$ cat src/rtl/pipeline_hazard_ctrl_pkg.sv
`default_nettype none
// ============================================================================
// Module      : pipe_ctrl_pkg
// Description : Shared types and constants for the pipeline hazard controller
//               and the pipeline registers it steers.
//               - hz_state_t  : controller state (RUN / DIVWAIT)
//               - FWD_*       : EX operand forwarding select encodings
//               - ctrl_word_t : decoded control word carried down the pipe
//               - CTRL_NOP    : control word loaded when a register bubbles
//               - rd_match()  : "a pending write to rd feeds source rs" test
// Revision    : 1.0 - initial release
// ============================================================================
package pipe_ctrl_pkg;

    // Controller state. RUN is the normal issue state; DIVWAIT holds the
    // front of the pipe while a multi-cycle divide occupies EX.
    typedef enum logic [0:0] {
        RUN     = 1'b0,
        DIVWAIT = 1'b1
    } hz_state_t;

    // EX operand source selects.
    localparam logic [1:0] FWD_RF    = 2'b00;  // register file value
    localparam logic [1:0] FWD_EXMEM = 2'b01;  // EX/MEM ALU result
    localparam logic [1:0] FWD_MEMWB = 2'b10;  // MEM/WB write data

    // Decoded control word travelling with each instruction.
    typedef struct packed {
        logic       reg_write;
        logic       mem_read;
        logic       mem_write;
        logic       branch;
        logic       jump;
        logic       div_op;
        logic [3:0] alu_op;
        logic       alu_src;
        logic [1:0] wb_sel;
    } ctrl_word_t;

    // A bubble clears every control bit so the slot has no side effects.
    localparam ctrl_word_t CTRL_NOP = '0;

    // True when a stage with write-enable 'we' and destination 'rd' produces
    // the value read through source 'rs'. x0 is hard-wired zero and is never
    // a real producer.
    function automatic logic rd_match(input logic       we,
                                      input logic [4:0] rd,
                                      input logic [4:0] rs);
        return we && (rd != 5'd0) && (rd == rs);
    endfunction

endpackage
`default_nettype wire

$ cat src/rtl/pipeline_hazard_ctrl_fwd_unit.sv
`default_nettype none
// ============================================================================
// Module      : fwd_unit
// Description : Operand forwarding select for one EX source operand. The
//               younger producer (EX/MEM) wins over the older one (MEM/WB).
//               Purely combinational.
// Ports       : RS              in  5  source register read in EX
//               MEM_RD          in  5  destination held in EX/MEM
//               MEM_WRITEENABLE in  1  EX/MEM will write MEM_RD
//               WB_RD           in  5  destination held in MEM/WB
//               WB_WRITEENABLE  in  1  MEM/WB will write WB_RD
//               FWD_SEL         out 2  FWD_RF / FWD_EXMEM / FWD_MEMWB
// Revision    : 1.0 - initial release
// ============================================================================
module fwd_unit
    import pipe_ctrl_pkg::*;
(
    input  logic [4:0] RS,
    input  logic [4:0] MEM_RD,
    input  logic       MEM_WRITEENABLE,
    input  logic [4:0] WB_RD,
    input  logic       WB_WRITEENABLE,
    output logic [1:0] FWD_SEL
);

    logic w_mem_hit;
    logic w_wb_hit;

    assign w_mem_hit = rd_match(MEM_WRITEENABLE, MEM_RD, RS);
    assign w_wb_hit  = rd_match(WB_WRITEENABLE, WB_RD, RS);

    always_comb begin
        FWD_SEL = FWD_RF;
        if (w_mem_hit) begin
            FWD_SEL = FWD_EXMEM;
        end else if (w_wb_hit) begin
            FWD_SEL = FWD_MEMWB;
        end
    end

endmodule
`default_nettype wire

$ cat src/rtl/pipeline_hazard_ctrl.sv
`default_nettype none
// ============================================================================
// Module      : pipeline_hazard_ctrl
// Description : Stall / flush / forwarding controller for the 5-stage RV32IM
//               pipeline. Produces hold and bubble controls for the PC and
//               the four pipeline registers, resolving (highest priority
//               first) memory busywait, multi-cycle divide, taken branch and
//               load-use hazards. Also drives EX forwarding selects and two
//               saturating performance counters.
// Parameters  : DIV_CYCLES  EX occupancy of a divide/remainder (>= 2)
//               CNT_W       performance counter width
// Ports       : CLK, RESET                    clock, sync active-high reset
//               IMEM_BUSYWAIT, DMEM_BUSYWAIT  cache wait requests
//               ID_RS1/RS2, ID_USES_RS1/RS2   sources of the ID instruction
//               EX_RS1/RS2/RD, EX_MEMREAD,
//               EX_DIV_START, BRANCH_TAKEN    EX instruction information
//               MEM_RD/WB_RD + WRITEENABLEs   pending register writes
//               PC/IF_ID/ID_EX/EX_MEM_HOLD    hold at the next edge
//               IF_ID_FLUSH, *_BUBBLE         load a NOP at the next edge
//               FWD_A_SEL, FWD_B_SEL          EX operand sources
//               DIV_BUSY                      EX held by a divide
//               STALL_CNT, FLUSH_CNT          saturating event counters
// Revision    : 1.0 - initial release
// ============================================================================
module pipeline_hazard_ctrl
    import pipe_ctrl_pkg::*;
#(
    parameter int DIV_CYCLES = 34,
    parameter int CNT_W      = 32
) (
    input  logic             CLK,
    input  logic             RESET,
    input  logic             IMEM_BUSYWAIT,
    input  logic             DMEM_BUSYWAIT,
    input  logic [4:0]       ID_RS1,
    input  logic [4:0]       ID_RS2,
    input  logic             ID_USES_RS1,
    input  logic             ID_USES_RS2,
    input  logic [4:0]       EX_RS1,
    input  logic [4:0]       EX_RS2,
    input  logic [4:0]       EX_RD,
    input  logic             EX_MEMREAD,
    input  logic             EX_DIV_START,
    input  logic             BRANCH_TAKEN,
    input  logic [4:0]       MEM_RD,
    input  logic [4:0]       WB_RD,
    input  logic             MEM_WRITEENABLE,
    input  logic             WB_WRITEENABLE,
    output logic             PC_HOLD,
    output logic             IF_ID_HOLD,
    output logic             ID_EX_HOLD,
    output logic             EX_MEM_HOLD,
    output logic             IF_ID_FLUSH,
    output logic             ID_EX_BUBBLE,
    output logic             EX_MEM_BUBBLE,
    output logic             MEM_WB_BUBBLE,
    output logic [1:0]       FWD_A_SEL,
    output logic [1:0]       FWD_B_SEL,
    output logic             DIV_BUSY,
    output logic [CNT_W-1:0] STALL_CNT,
    output logic [CNT_W-1:0] FLUSH_CNT
);

    // The divide counter counts the remaining hold cycles after entry. Entry
    // itself is one hold cycle, so it starts at DIV_CYCLES-2 and the cycle in
    // which it reads zero is the release cycle.
    localparam int              DCNT_W    = $clog2(DIV_CYCLES);
    localparam logic [DCNT_W-1:0] DCNT_INIT = DCNT_W'(DIV_CYCLES - 2);

    hz_state_t          r_state;
    logic [DCNT_W-1:0]  r_dcnt;
    logic [CNT_W-1:0]   r_stall_cnt;
    logic [CNT_W-1:0]   r_flush_cnt;

    logic       w_busy;
    logic       w_load_use;
    logic       w_div_hold;
    logic       w_flush_evt;
    logic       w_pc_hold;
    logic       w_if_id_hold;
    logic       w_id_ex_hold;
    logic       w_ex_mem_hold;
    logic       w_if_id_flush;
    logic       w_id_ex_bubble;
    logic       w_ex_mem_bubble;
    logic       w_mem_wb_bubble;
    logic       w_div_busy;
    logic [1:0] w_fwd_a;
    logic [1:0] w_fwd_b;

    assign w_busy = IMEM_BUSYWAIT || DMEM_BUSYWAIT;

    // A load in EX whose destination is read by the ID instruction. The
    // rd != 0 qualifier lives inside rd_match().
    assign w_load_use = EX_MEMREAD &&
                        (rd_match(ID_USES_RS1, EX_RD, ID_RS1) ||
                         rd_match(ID_USES_RS2, EX_RD, ID_RS2));

    // ------------------------------------------------------------------
    // Hold / bubble generation. Combinational so the controls act on the
    // very next edge.
    // ------------------------------------------------------------------
    always_comb begin
        w_div_hold      = 1'b0;
        w_flush_evt     = 1'b0;
        w_pc_hold       = 1'b0;
        w_if_id_hold    = 1'b0;
        w_id_ex_hold    = 1'b0;
        w_ex_mem_hold   = 1'b0;
        w_if_id_flush   = 1'b0;
        w_id_ex_bubble  = 1'b0;
        w_ex_mem_bubble = 1'b0;
        w_mem_wb_bubble = 1'b0;
        w_div_busy      = 1'b0;

        if (RESET) begin
            // Every register fills with NOPs while reset is held.
            w_if_id_flush   = 1'b1;
            w_id_ex_bubble  = 1'b1;
            w_ex_mem_bubble = 1'b1;
            w_mem_wb_bubble = 1'b1;
        end else if (w_busy) begin
            // Freeze the whole front end; WB retires a NOP meanwhile so the
            // instruction in MEM/WB is not written back twice.
            w_pc_hold       = 1'b1;
            w_if_id_hold    = 1'b1;
            w_id_ex_hold    = 1'b1;
            w_ex_mem_hold   = 1'b1;
            w_mem_wb_bubble = 1'b1;
        end else begin
            case (r_state)
                RUN: begin
                    if (EX_DIV_START) begin
                        // Divide outranks a simultaneous taken branch.
                        w_div_hold = 1'b1;
                    end else if (BRANCH_TAKEN) begin
                        // Squash the two wrong-path slots; a load-use match
                        // against a squashed instruction is irrelevant.
                        w_flush_evt    = 1'b1;
                        w_if_id_flush  = 1'b1;
                        w_id_ex_bubble = 1'b1;
                    end else if (w_load_use) begin
                        w_pc_hold      = 1'b1;
                        w_if_id_hold   = 1'b1;
                        w_id_ex_bubble = 1'b1;
                    end
                end
                DIVWAIT: begin
                    // dcnt == 0 is the release cycle: nothing asserted, the
                    // divide result moves into EX/MEM at this edge.
                    w_div_hold = (r_dcnt != '0);
                end
                default: begin
                    w_div_hold = 1'b0;
                end
            endcase

            if (w_div_hold) begin
                w_pc_hold       = 1'b1;
                w_if_id_hold    = 1'b1;
                w_id_ex_hold    = 1'b1;
                w_ex_mem_bubble = 1'b1;
                w_div_busy      = 1'b1;
            end
        end
    end

    // ------------------------------------------------------------------
    // Divide state machine.
    // ------------------------------------------------------------------
    always_ff @(posedge CLK) begin
        if (RESET) begin
            r_state <= RUN;
            r_dcnt  <= '0;
        end else begin
            case (r_state)
                RUN: begin
                    // A divide cannot start while a busywait freezes EX.
                    if (!w_busy && EX_DIV_START) begin
                        r_state <= DIVWAIT;
                        r_dcnt  <= DCNT_INIT;
                    end
                end
                DIVWAIT: begin
                    // The divider keeps iterating under busywait, so only the
                    // release cycle can be stretched by it.
                    if (r_dcnt != '0) begin
                        r_dcnt <= r_dcnt - DCNT_W'(1);
                    end else if (!w_busy) begin
                        r_state <= RUN;
                    end
                end
                default: begin
                    r_state <= RUN;
                    r_dcnt  <= '0;
                end
            endcase
        end
    end

    // ------------------------------------------------------------------
    // Saturating performance counters.
    // ------------------------------------------------------------------
    always_ff @(posedge CLK) begin
        if (RESET) begin
            r_stall_cnt <= '0;
            r_flush_cnt <= '0;
        end else begin
            if (w_pc_hold && (r_stall_cnt != '1)) begin
                r_stall_cnt <= r_stall_cnt + CNT_W'(1);
            end
            if (w_flush_evt && (r_flush_cnt != '1)) begin
                r_flush_cnt <= r_flush_cnt + CNT_W'(1);
            end
        end
    end

    // ------------------------------------------------------------------
    // Forwarding, one unit per EX operand. Independent of stall state;
    // only reset forces the register-file source.
    // ------------------------------------------------------------------
    fwd_unit u_fwd_a (
        .RS              (EX_RS1),
        .MEM_RD          (MEM_RD),
        .MEM_WRITEENABLE (MEM_WRITEENABLE),
        .WB_RD           (WB_RD),
        .WB_WRITEENABLE  (WB_WRITEENABLE),
        .FWD_SEL         (w_fwd_a)
    );

    fwd_unit u_fwd_b (
        .RS              (EX_RS2),
        .MEM_RD          (MEM_RD),
        .MEM_WRITEENABLE (MEM_WRITEENABLE),
        .WB_RD           (WB_RD),
        .WB_WRITEENABLE  (WB_WRITEENABLE),
        .FWD_SEL         (w_fwd_b)
    );

    assign PC_HOLD       = w_pc_hold;
    assign IF_ID_HOLD    = w_if_id_hold;
    assign ID_EX_HOLD    = w_id_ex_hold;
    assign EX_MEM_HOLD   = w_ex_mem_hold;
    assign IF_ID_FLUSH   = w_if_id_flush;
    assign ID_EX_BUBBLE  = w_id_ex_bubble;
    assign EX_MEM_BUBBLE = w_ex_mem_bubble;
    assign MEM_WB_BUBBLE = w_mem_wb_bubble;
    assign DIV_BUSY      = w_div_busy;
    assign FWD_A_SEL     = RESET ? FWD_RF : w_fwd_a;
    assign FWD_B_SEL     = RESET ? FWD_RF : w_fwd_b;
    assign STALL_CNT     = r_stall_cnt;
    assign FLUSH_CNT     = r_flush_cnt;

endmodule
`default_nettype wire

$ cat config.mk
export PLATFORM = asap7
export DESIGN_NAME = pipeline_hazard_ctrl
export DESIGN_NICKNAME = d
export VERILOG_FILES = /design/src/rtl/pipeline_hazard_ctrl_pkg.sv /design/src/rtl/pipeline_hazard_ctrl_fwd_unit.sv /design/src/rtl/pipeline_hazard_ctrl.sv
export SDC_FILE = /design/constraint.sdc
export NUM_CORES = 1
export LEC_CHECK = 0
export CAP_MARGIN = 20
export CORE_MARGIN = 1.2
export CORE_UTILIZATION = 57
export CORNER = BC
export CTS_CLUSTER_DIAMETER = 20
export DETAILED_ROUTE_END_ITERATION = 8
export DONT_BUFFER_PORTS = 1
export GPL_TIMING_DRIVEN = 0
export PLACE_DENSITY = 0.83
export SYNTH_ARGS = -nofsm -noshare
export SYNTH_HDL_FRONTEND = slang
export SYNTH_SLANG_ARGS = --single-unit
$ cat constraint.sdc
# times in ps, capacitances in fF
create_clock -name CLK -period 230 [get_ports CLK]
set_clock_uncertainty 10 [all_clocks]
set_input_delay 46 -clock CLK [delete_from_list [all_inputs] [get_ports CLK]]
set_output_delay 46 -clock CLK [all_outputs]
set_load 0.5 [all_outputs]
# After elaboration in Yosys (flattened, before gate mapping)
# Index checks and enable logic that the tools add are counted.
classes:
  addsub: 3
  n_eq_ne: 10
  n_mux: 43
  n_bitwise: 1
  n_reduce_logical: 22
ops:
  columns: ["op", "n"]
  rows:
  - ["$add 32x1->32 const B", 2]
  - ["$ne 32x32->1 const B", 2]
  - ["$mux 1", 32]
  - ["$eq 5x5->1", 6]
  - ["$reduce_bool 5->1", 3]
  - ["$logic_and 1x1->1", 14]
  - ["$mux 2", 6]
  - ["$mux 6", 2]
  - ["$pmux 6 s2", 1]
  - ["$reduce_bool 6->1", 1]
  - ["$sub 6x1->6 const B", 1]
  - ["$pmux 1 s2", 2]
  - ["$logic_or 1x1->1", 2]
  - ["$ne 2x1->1 const B", 1]
  - ["$ne 2x2->1 const B", 1]
  - ["$reduce_and 2->1", 1]
  - ["$logic_not 1->1", 1]
  - ["$not 1->1", 1]
totals:
  ff_bits: 71
  output_inout_bits: 77
  elab_cells: 83

# Depth between registers and ports, before layout
# Gate-level depths: netlist of the first run.
logic_depth:
  word_depth: 13
  ltp_mapped: 8
  depth_no_buf: 7

# Hierarchy
# From an unflattened synthesis of the first run, not the netlist that was laid out.
hier_totals:
  cells_unflattened: 512
  hier_area_um2: 63.481
modules_own_cells:
  columns: ["module", "n_inst", "cells_per_inst", "area_per_inst_um2", "seq_area_each_um2"]
  rows:
  - ["pipeline_hazard_ctrl", 1, 468, 57.853, 20.704]
  - ["fwd_unit", 2, 22, 2.814, 0.000]

# Worst setup path after synthesis of the first run
# Ideal clock, no wire load.
synth_path:
  path_type: "reg-to-output"
  from: "register r_dcnt[0]"
  to: "output port PC_HOLD"
  t_arrival_ps: 196.4
  required_time_ps: 174.0
  slack_ps: -22.4
  path_stages_with_launch: 8
  path_buffers: 2
  cell_sequence: "DFFHQNx1 -> AND5x1 -> NAND3x1 -> AND5x1 -> AOI22x1 -> INVx1 -> BUFx3 -> BUFx2"
synth_via:
  elab_chain_cells: 7
synth_rtl:
  columns: ["item", "line_no", "text"]
  rows:
  - ["start: declaration", "pipeline_hazard_ctrl.sv:71", "logic [DCNT_W-1:0] r_dcnt;"]
  - ["start signal: assignment", "pipeline_hazard_ctrl.sv:188", "r_dcnt <= r_dcnt - DCNT_W'(1);"]
  - ["$reduce_bool 6->1", "pipeline_hazard_ctrl.sv:151", "w_div_hold = (r_dcnt != '0);"]
  - ["$pmux 1 s2", "pipeline_hazard_ctrl.sv:131", "case (r_state)"]
  - ["$mux 1", "pipeline_hazard_ctrl.sv:122", "end else if (w_busy) begin"]
  - ["$mux 1", "pipeline_hazard_ctrl.sv:116", "if (RESET) begin"]
  - ["$mux 1 (3 in a row)", null, null]
  - ["end: declaration", "pipeline_hazard_ctrl.sv:49", "output logic PC_HOLD,"]
# No other way between the ends. The select of a mux whose other input is x is not followed.

# Worst setup path in the final report of the first run
layout_path:
  from: "register r_dcnt[1]"
  to: "output port PC_HOLD"
# The elaborated chain is that of the path after synthesis.

==> summary.txt, run 1 <==
Run status
  • Status: complete, but fails checks
  • Failing checks: setup timing

Floorplan
  • Io pins: around 120
  • Area of the core: 107 um^2
  • Die footprint: 166 um^2
  • Row count: 38
  • Die Y: about 13 um
  • Initial Util: 58.7%
  • Die width: ~13 um

STA
  • Final worst slack: -48.0 ps
  • Max Freq: around 3.6 GHz
  • Worst Hold Margin: 7.93 ps
  • Slew @ Worst Pin: 52.5 ps
  • Slew headroom: between 80% and 90%
  • RSZ-0062 raised after global routing: yes
  • Final period utilization: 121%
  • Final setup vio count: 34
  • Crit path time final: 278 ps
  • Final Hold Viols: 0
  • Final slew viol count: 0

Synthesis
  • Combinational family with the most area after synthesis: simple AND/OR/NAND/NOR gates
  • Synth Net Count: ~550
  • Compound-Gate Fraction of Synth Area: between 15 and 20%
  • Simple-gate share of the synthesized area: between 30% and 40%
  • Synth cell types: 34
  • Mapped Area: 62.8 um^2
  • Register area share after synthesis: 33.0%
  • XOR/XNOR share of the synthesized area: 9.24%
  • Adder-Cell Fraction of Synth Area: 0%
  • Synth Flop Type: DFFHQNx1
  • Top cells by area, synth: DFFHQNx1 (33%), OR3x1 (7.1%), XNOR2x2 (6.1%), INVx1 (5.4%), OR4x1 (4.6%)
  • #FFs+latches synth: ~70
  • Asr flop ratio synth: 0%
  • YS warnings: 1
  • Syn Area/Cell: 0.125 um^2
  • Mapped Cells: 502
  • Largest area contributor in the netlist: DFFHQNx1
  • Post-synth top area share: between 30% and 40%

Cells and area
  • Fraction of layout cells with a size suffix above 1: 38.2%
  • Final non-filler cell total: 662
  • Area growth, synth to finish: 19.9%
  • Fin util: 70.4%
  • Commonest non-fill, non-tap cell in the layout: INVx1
  • Most frequent cells in the layout: INVx1 (74), DFFHQNx1 (64), BUFx3 (59)
  • Total Nets Final: approximately 630
  • Antenna diodes: 0

Placed design
  • I/O Buffers: 0
  • Placed Instances: 578
  • Placer congestion estimate: 0.570
  • Placement Setup Slack: -33.6 ps
  • DP Wirelength: 1.07 mm

Global route
  • M3 Resource Use GR: 21.0%
  • GRT Total Usage: 10.6%
  • First-pass GRT wire length: 2.28 mm
  • GR peak layer: M2
  • M2 usage: ~23%
  • Largest net degree at the start of global routing: 13
  • GR Overflow Total: 0
  • M4 Use GR: approximately 5.0%
  • Vias in the first global route: ~4600

Drt
  • Vias: 5165
  • Routed WL per cell: 2.36 um
  • Final wirelength: 1.56 mm
  • Final ANT Viol Nets: 0
  • DRT iter0 DRCs: ~140
  • Drc violations: 0
  • DR vias/cell: 7.80
  • TritonRoute pass-1 iters: 4

Clock network
  • TritonCTS clock tree: done
  • Inserted Clock Buffers: 9
  • CTS Hold Bufs: 0
  • Bufs on Longest Clock Path: 2
  • Clk slew on worst S/H paths: 27 ps
  • CTS sink count: 71
  • Root buf cell: BUFx2
  • H-tree Lvls: 3
  • Clk Latency, worst-skew pair: 49 ps

Setup path
  • Reg2Reg Depth: 7
  • Worst endpoint data arrival time: 222 ps
  • Crit path kind: flip-flop to output pin
  • Crit Path Max Fanout: 6
  • R2r setup slk: -11 ps
  • Worst r2r src: STALL_CNT[1]
  • Req. time, crit path: 174 ps
  • Crit start category: flip-flop
  • Critical register-to-register path endpoint: STALL_CNT[19]
  • CP Capture Type: output pin

Power
  • Peak supply drop: 0.00602 V
  • PwrDens: 13300 nW/um^2
  • Pleak: 54.7 nW
  • Power, Total: 0.000998 W

Worst hold path
  • Hold_sp: BRANCH_TAKEN
  • Hold crit path type: input port to flip-flop
  • Hold Crit Depth: 2
  • Hold Path End: FLUSH_CNT[31]

Job
  • Max Cap Viol: 0
## what timing repair did
action                     in CTS  in global routing
gates cloned                    3                  4
setup endpoints to repair      70                 55
gates resized for setup        26                 24
pin swaps                      23                 28
setup buffers                  49                 15
## worst max path at each step
| stage | startpoint | end | slack (ps) |
|---|---|---|---|
| final | r_dcnt[1] | PC_HOLD | -48 |
| after CTS | r_dcnt[1] | PC_HOLD | -45 |
| after detailed placement | STALL_CNT[3] | STALL_CNT[22] | -34 |
| after global placement | STALL_CNT[3] | STALL_CNT[22] | -32 |
| after global routing | r_dcnt[1] | PC_HOLD | -56 |
| after floorplan | STALL_CNT[3] | STALL_CNT[8] | -14 |
## layout make-up
class                   instances  area [um^2]
repair buffers                 67         6.33
clock inverters                 2        0.175
clock buffers                  14         1.87
multi-input cells             331         37.7
inverters                      78         3.48
plain buffers                  23         2.68
well taps                      76         2.22
flip-flops and latches         71         20.8
fillers                       506         31.6
## power breakdown
| part | leakage [nW] | switching (W) | internal, W |
|---|---|---|---|
| combinational | 41.0 | 0.0000601 | 0.0000765 |
| sequential | 12.0 | 0.00000350 | 0.000469 |
| clock | 1.71 | 0.000180 | 0.000210 |
| total | 54.7 | 0.000244 | 0.000755 |
## cell usage after synthesis (all sizes together) (11+ instances only)
cell type,n
OA211,11
OR3,51
OR4,28
OR5,15
AND2,18
XNOR2,26
NAND2,15
AND3,30
BUF,24
AO21,17
NOR2,17
INV,78
OR2,12
DFFHQN,71
OAI21,20
## state kept, by name, indices dropped and copies added (netlist names)
register / cells
r_state: 1
STALL_CNT: 32
FLUSH_CNT: 32
r_dcnt: 6
## kinds of logic after synthesis
| family | after synthesis |
|---|---|
| flip-flops | 71 |
| AO/OA/AOI/OAI | 89 |
| AND/OR/NAND/NOR | 204 |
| XOR/XNOR | 36 |
| buffers and inverters | 102 |
## worst max-delay path, cell delays in order (launching register included)
cell and delay (ps):
DFFHQNx2 48, AND5x2 27, NAND3x1 15, AND5x1 32, AOI22x1 13, INVx2 10, BUFx6f 16, BUFx6f 12
## metrics by stage
stage,TNS (ps),area (um^2)
floorplan,-226,63.5
global placement,-902,65.7
detailed placement,-988,65.7
CTS,-107,73.0
global route,-413,75.3
finish,-205,75.3
## metal layers
metal  part of all wire [%]  wire length, um  vias up
M1                        -                -     1914
M7                        0                0        -
M5                      3.9               61        0
M3                       48              742      452
M6                        0                0        0
M4                       15              239       71
M2                       33              517     2728
Power figures use the tool's default switching activity.
==> inputs of run 2 (changes only) <==
- CORE_ASPECT_RATIO: unset -> 1.1
==> summary.txt, run 2 (same netlist as run 1, synthesis figures left out) <==
Cells and area
  • Antenna diodes: 0 (unchanged)
  • Fraction of layout cells with a size suffix above 1: 38.1% (-0.15 points)
  • Total Nets Final: 624 (-0.48%)
  • Most frequent cells in the layout: INVx1 (74), DFFHQNx1 (67), BUFx3 (56)
  • Area growth, synth to finish: 20.8%
  • FILL cells: 492 (-2.8%)
  • Commonest non-fill, non-tap cell in the layout: INVx1

Placed design
  • Placement Setup Slack: -33.9 ps (-0.293 ps)
  • DP Wirelength: 1.07 mm (+0.21%)
  • I/O Buffers: 0 (unchanged)
  • Placer congestion estimate: 0.582 (+2.1%)

Setup path
  • Most common cell on crit path: BUFx6f
  • Req. time, crit path: 174 ps (about the same)
  • Max stage delay on crit path: 49 ps (about the same)
  • Crit path kind: flip-flop to output pin
  • Critical path's slowest cell: DFFHQNx2
  • Delay-heaviest family, CP: simple AND/OR/NAND/NOR gates
  • CP Capture Type: output pin
  • CP bufs+invs: 3 (unchanged)
  • Worst endpoint data arrival time: 221 ps (about the same)
  • Crit start category: flip-flop
  • CP cell instances: AND5x2 -> NAND3x1 -> AND5x1 -> AOI22x1 -> INVx2 -> BUFx6f -> BUFx6f
  • R2r setup slk: -11 ps (about the same)
  • Crit Path Max Fanout: 6 (unchanged)

Drt
  • DR WL M4: 232 um (-2.9%)
  • Vias: 5095 (-1.4%)
  • DR vias/cell: 7.68 (-1.5%)
  • M2 wire length: 485 um (-6.2%)
  • DR WL M3: 762 um (+2.7%)
  • TritonRoute pass-1 iters: 4 (unchanged)
  • DRT iter0 DRCs: 138 (unchanged)
  • Final wirelength: 1.53 mm (-1.8%)
  • Routed WL per cell: 2.31 um (-1.9%)
  • Drc violations: 0 (unchanged)
  • Final ANT Viol Nets: 0 (unchanged)

Floorplan
  • Row count: 40 (+5.3%)
  • Die width: 12.4 um (-3.8%)
  • Area of the core: 107 um^2 (+0.35%)
  • Initial Util: 58.5% (-0.21 points)
  • Die footprint: 166 um^2 (about the same)
  • Die Y: 13.4 um (+4.0%)
  • Io pins: 123 (unchanged)

Clock network
  • H-tree Lvls: 3 (unchanged)
  • CTS Hold Bufs: 0 (unchanged)
  • Clk Latency, worst-skew pair: 48 ps (about the same)
  • Clk slew on worst S/H paths: 16 ps (-11 ps)
  • Bufs on Longest Clock Path: 2 (unchanged)
  • Root buf cell: BUFx4
  • CTS sink count: 71 (unchanged)
  • Inserted Clock Buffers: 9 (unchanged)
  • TritonCTS clock tree: done

STA
  • Final worst slack: -47.1 ps (+0.884 ps)
  • Worst Hold Margin: 10.9 ps (+2.99 ps)
  • Slew @ Worst Pin: 48.9 ps (-3.67 ps)
  • Final period utilization: 120% (-0.38 points)
  • Final Hold Viols: 0 (unchanged)
  • Slew headroom: 84.7% (+1.1 points)
  • Final setup vio count: 31 (-8.8%)
  • Max Freq: 3.61 GHz (+0.32%)
  • Final slew viol count: 0 (unchanged)
  • Crit path time final: 277 ps (-0.884 ps)
  • RSZ-0062 raised after global routing: yes

Run status
  • Failing checks: setup timing
  • Status: complete, but fails checks

Power
  • PwrDens: 13600 nW/um^2 (+2.2%)
  • Peak supply drop: 0.00616 V (+2.2%)
  • Power, Total: 0.00103 W (+3.0%)
  • Pleak: 54.2 nW (-0.87%)

Global route
  • Vias in the first global route: 4689 (+2.1%)
  • GRT Total Usage: 10.8% (+0.23 points)
  • First-pass GRT wire length: 2.31 mm (+1.4%)
  • GR Overflow Total: 0 (unchanged)
  • Largest net degree at the start of global routing: 12 (-1)

Job
  • Max Cap Viol: 0 (unchanged)

Worst hold path
  • Hold crit path type: input port to flip-flop
-- run 2: cell count changes in the layout (fill, tap and decap cells not counted), sizes merged --
cell  delta
INV      -2
NOR3     -1
-- run 2: final timing paths --
check,start,cells past startpoint,endpoint
setup / recovery,r_dcnt[0],7,PC_HOLD
hold / removal,BRANCH_TAKEN,2,FLUSH_CNT[31]
setup reg to reg,r_dcnt[0],8,STALL_CNT[14]
hold reg to reg,FLUSH_CNT[5],1,FLUSH_CNT[5]
-- run 2: repair_timing --
item                                    4_1_cts  5_1_grt
endpoints found under the hold margin         0        0
endpoints found under the setup margin       68       54
pin swaps                                    34       20
gates resized for setup                      42       14
setup buffers                                38       22
gates cloned                                  6        0
-- run 2: metrics by stage --
stage	cell area (um^2)	util, %	std cells	TNS [ps]
2_1_floorplan	63.5	-	502	-226
3_3_place_gp	65.8	61.3	582	-923
3_5_place_dp	65.8	61.3	582	-969
4_1_cts	73.4	68.4	641	-304
5_1_grt	75.8	70.7	663	-411
6_report	75.8	70.7	663	-244
-- run 2: layer usage --
metal | track usage [%] | share of wire [%]
M7 | 0 | 0
M3 | 22.7 | 50
M4 | 6.15 | 15
M5 | 2.95 | 3.5
M2 | 21.0 | 32
M6 | 0 | 0
-- run 2: worst register-to-register path: cells and delay by family, from the launching register on --
kind,cells,stage delay (ps)
and+or+nand+nor,4,109
buffers and inverters,2,36
AOI/OAI and AO/OA,2,24
DFF,1,49
-- run 2: report_power, final --
| part | internal (W) | switching, W | total [W] |
|---|---|---|---|
| Sequential | 0.000470 | 0.00000389 | 0.000474 |
| Clock | 0.000241 | 0.000168 | 0.000409 |
| Combinational | 0.0000843 | 0.0000611 | 0.000145 |
-- run 2: layout make-up --
type                            instances  area [um^2]  area share [%]
Inverter                               78         3.50            4.61
Timing Repair Buffer                   65         6.27            8.27
Multi-Input combinational cell        330         37.9            50.0
Buffer                                 23         2.86            3.77
Clock buffer                           16         2.20            2.90
Tap cell                               80         2.33            3.08
Sequential cell                        71         20.8            27.4
==> inputs of run 3 (changes only) <==
- BUFFER_PORTS_ARGS: unset -> -buffer_cell BUFx2_ASAP7_75t_R
- CORE_UTILIZATION: 57 -> 49
- DONT_BUFFER_PORTS: 1 -> unset
==> summary.txt, run 3 (same netlist as run 1, synthesis figures left out) <==
Setup path
  • Delay-heaviest family, CP: simple AND/OR/NAND/NOR gates
  • R2r setup slk: -13 ps (-2 ps)
  • Crit Path Max Fanout: 5 (-1)
  • Max stage delay on crit path: 51 ps (about the same)
  • Crit start category: flip-flop
  • CP Capture Type: output pin
  • Worst endpoint data arrival time: 231 ps (+10 ps)
  • Crit path kind: flip-flop to output pin
  • Most common cell on crit path: BUFx6f
  • CP bufs+invs: 4 (+1)
  • CP cell instances: AND5x2 -> NAND3x1 -> AND5x1 -> AOI22x1 -> INVx2 -> BUFx6f -> BUFx6f -> BUFx6f
  • Req. time, crit path: 174 ps (about the same)
  • Critical path's slowest cell: DFFHQNx2

Placed design
  • Placed Instances: 709 (+22%)
  • DP Wirelength: 1.15 mm (+6.6%)
  • I/O Buffers: 121 (+121)
  • Placer congestion estimate: 0.585 (+0.60%)

Drt
  • Vias: 5631 (+11%)
  • Final ANT Viol Nets: 0 (unchanged)
  • DR vias/cell: 7.08 (-7.8%)
  • DRT iter0 DRCs: 157 (+14%)
  • Routed WL per cell: 2.11 um (-8.6%)
  • Drc violations: 0 (unchanged)
  • Final wirelength: 1.68 mm (+9.7%)
  • TritonRoute pass-1 iters: 4 (unchanged)

Power
  • Power, Total: 0.00106 W (+3.1%)
  • Pleak: 61.7 nW (+14%)
  • PwrDens: 12400 nW/um^2 (-8.3%)
  • Peak supply drop: 0.00695 V (+13%)

Floorplan
  • Die footprint: 188 um^2 (+13%)
  • Io pins: 123 (unchanged)
  • Row count: 43 (+7.5%)
  • Die width: 13.2 um (+6.3%)
  • Area of the core: 125 um^2 (+16%)
  • Initial Util: 50.3% (-8.2 points)
  • Die Y: 14.3 um (+6.4%)

Cells and area
  • Total Nets Final: 750 (+20%)
  • Final non-filler cell total: 795 (+20%)
  • Most frequent cells in the layout: BUFx2 (128), INVx1 (74), DFFHQNx1 (65), BUFx3 (65), OR3x1 (45)
  • Antenna diodes: 0 (unchanged)
  • Fin util: 68.3% (-2.4 points)
  • Commonest non-fill, non-tap cell in the layout: BUFx2
  • Fraction of layout cells with a size suffix above 1: 49.8% (+12 points)
  • FILL cells: 555 (+13%)
  • Area growth, synth to finish: 35.7%

Clock network
  • Clk slew on worst S/H paths: 17 ps (about the same)
  • CTS sink count: 71 (unchanged)
  • Root buf cell: BUFx4
  • Clk Latency, worst-skew pair: 47 ps (about the same)
  • TritonCTS clock tree: done
  • Bufs on Longest Clock Path: 2 (unchanged)
  • H-tree Lvls: 3 (unchanged)
  • CTS Hold Bufs: 0 (unchanged)
  • Inserted Clock Buffers: 9 (unchanged)

STA
  • Final setup vio count: 49 (+58%)
  • RSZ-0062 raised after global routing: yes
  • Worst Hold Margin: 11.2 ps (+0.261 ps)
  • Final Hold Viols: 0 (unchanged)
  • Crit path time final: 287 ps (+10.2 ps)
  • Final period utilization: 125% (+4.5 points)
  • Final slew viol count: 0 (unchanged)
  • Slew @ Worst Pin: 49.0 ps (+0.0876 ps)
  • Final setup TNS: -399 ps (-155 ps)
  • Final worst slack: -57.3 ps (-10.2 ps)
  • Slew headroom: 84.7% (about the same)
  • Max Freq: 3.48 GHz (-3.6%)

Run status
  • Status: complete, but fails checks
  • Failing checks: setup timing

Global route
  • GRT Total Usage: 10.2% (-0.63 points)
  • Largest net degree at the start of global routing: 12 (unchanged)
  • GR Overflow Total: 0 (unchanged)
  • First-pass GRT wire length: 2.56 mm (+10%)
  • Vias in the first global route: 5257 (+12%)

Job
  • Max Cap Viol: 0 (unchanged)

Worst hold path
  • Hold crit path type: input port to flip-flop
-- run 3: changes by cell type in the layout (fill, tap and decap cells not counted), sizes merged --
cell / previous run / this run
BUF: 104 / 230
-- run 3: tightest hold or removal path, cell delays in order --
cell	delay, ps
BUFx3	15
OR3x1	13
INVx1	5
-- run 3: layer usage --
metal | wire length, um | vias up | GRT usage (%) | part of all wire [%]
M1 | - | 2156 | - | -
M3 | 859 | 427 | 21.7 | 51
M7 | 0 | - | 0 | 0
M6 | 0 | 0 | 0 | 0
M4 | 193 | 74 | 3.89 | 11
M5 | 57 | 0 | 2.64 | 3.4
M2 | 571 | 2974 | 21.1 | 34
-- run 3: repair_timing --
item,4_1_cts,5_1_grt
pin swaps,40,29
setup buffers,39,30
setup endpoints to repair,70,62
gates cloned,5,0
resized for setup,48,14
-- run 3: stage by stage --
step / cell area, um^2 / setup WS [ps]
6_report: 85.2 / -57.3
5_1_grt: 85.2 / -64.1
4_1_cts: 82.4 / -62.0
3_5_place_dp: 74.8 / -39.7
3_3_place_gp: 74.8 / -39.0
2_1_floorplan: 63.5 / -14.3
-- run 3: final cells by class --
class / instances / area [um^2] / share of cell area (%)
repair buffers: 191 / 15.5 / 18.2
multi-input cells: 330 / 37.9 / 44.5
clock buffers: 16 / 2.20 / 2.58
flip-flops and latches: 71 / 20.8 / 24.4
well taps: 86 / 2.51 / 2.94
plain buffers: 23 / 2.77 / 3.25
inverters: 78 / 3.50 / 4.11
-- run 3: power breakdown --
part           switching [W]  internal, W  total [W]
Combinational      0.0000759     0.000102   0.000178
Clock               0.000167     0.000241   0.000408
Sequential        0.00000391     0.000470   0.000474
-- run 3: path summary, 6_finish.rpt --
kind                      start       endpoint  cells after the start
hold reg to reg   STALL_CNT[29]  STALL_CNT[29]                      1
setup / recovery      r_dcnt[0]        PC_HOLD                      8
setup reg to reg      r_dcnt[0]  STALL_CNT[12]                      9
hold / removal            RESET   FLUSH_CNT[9]                      3
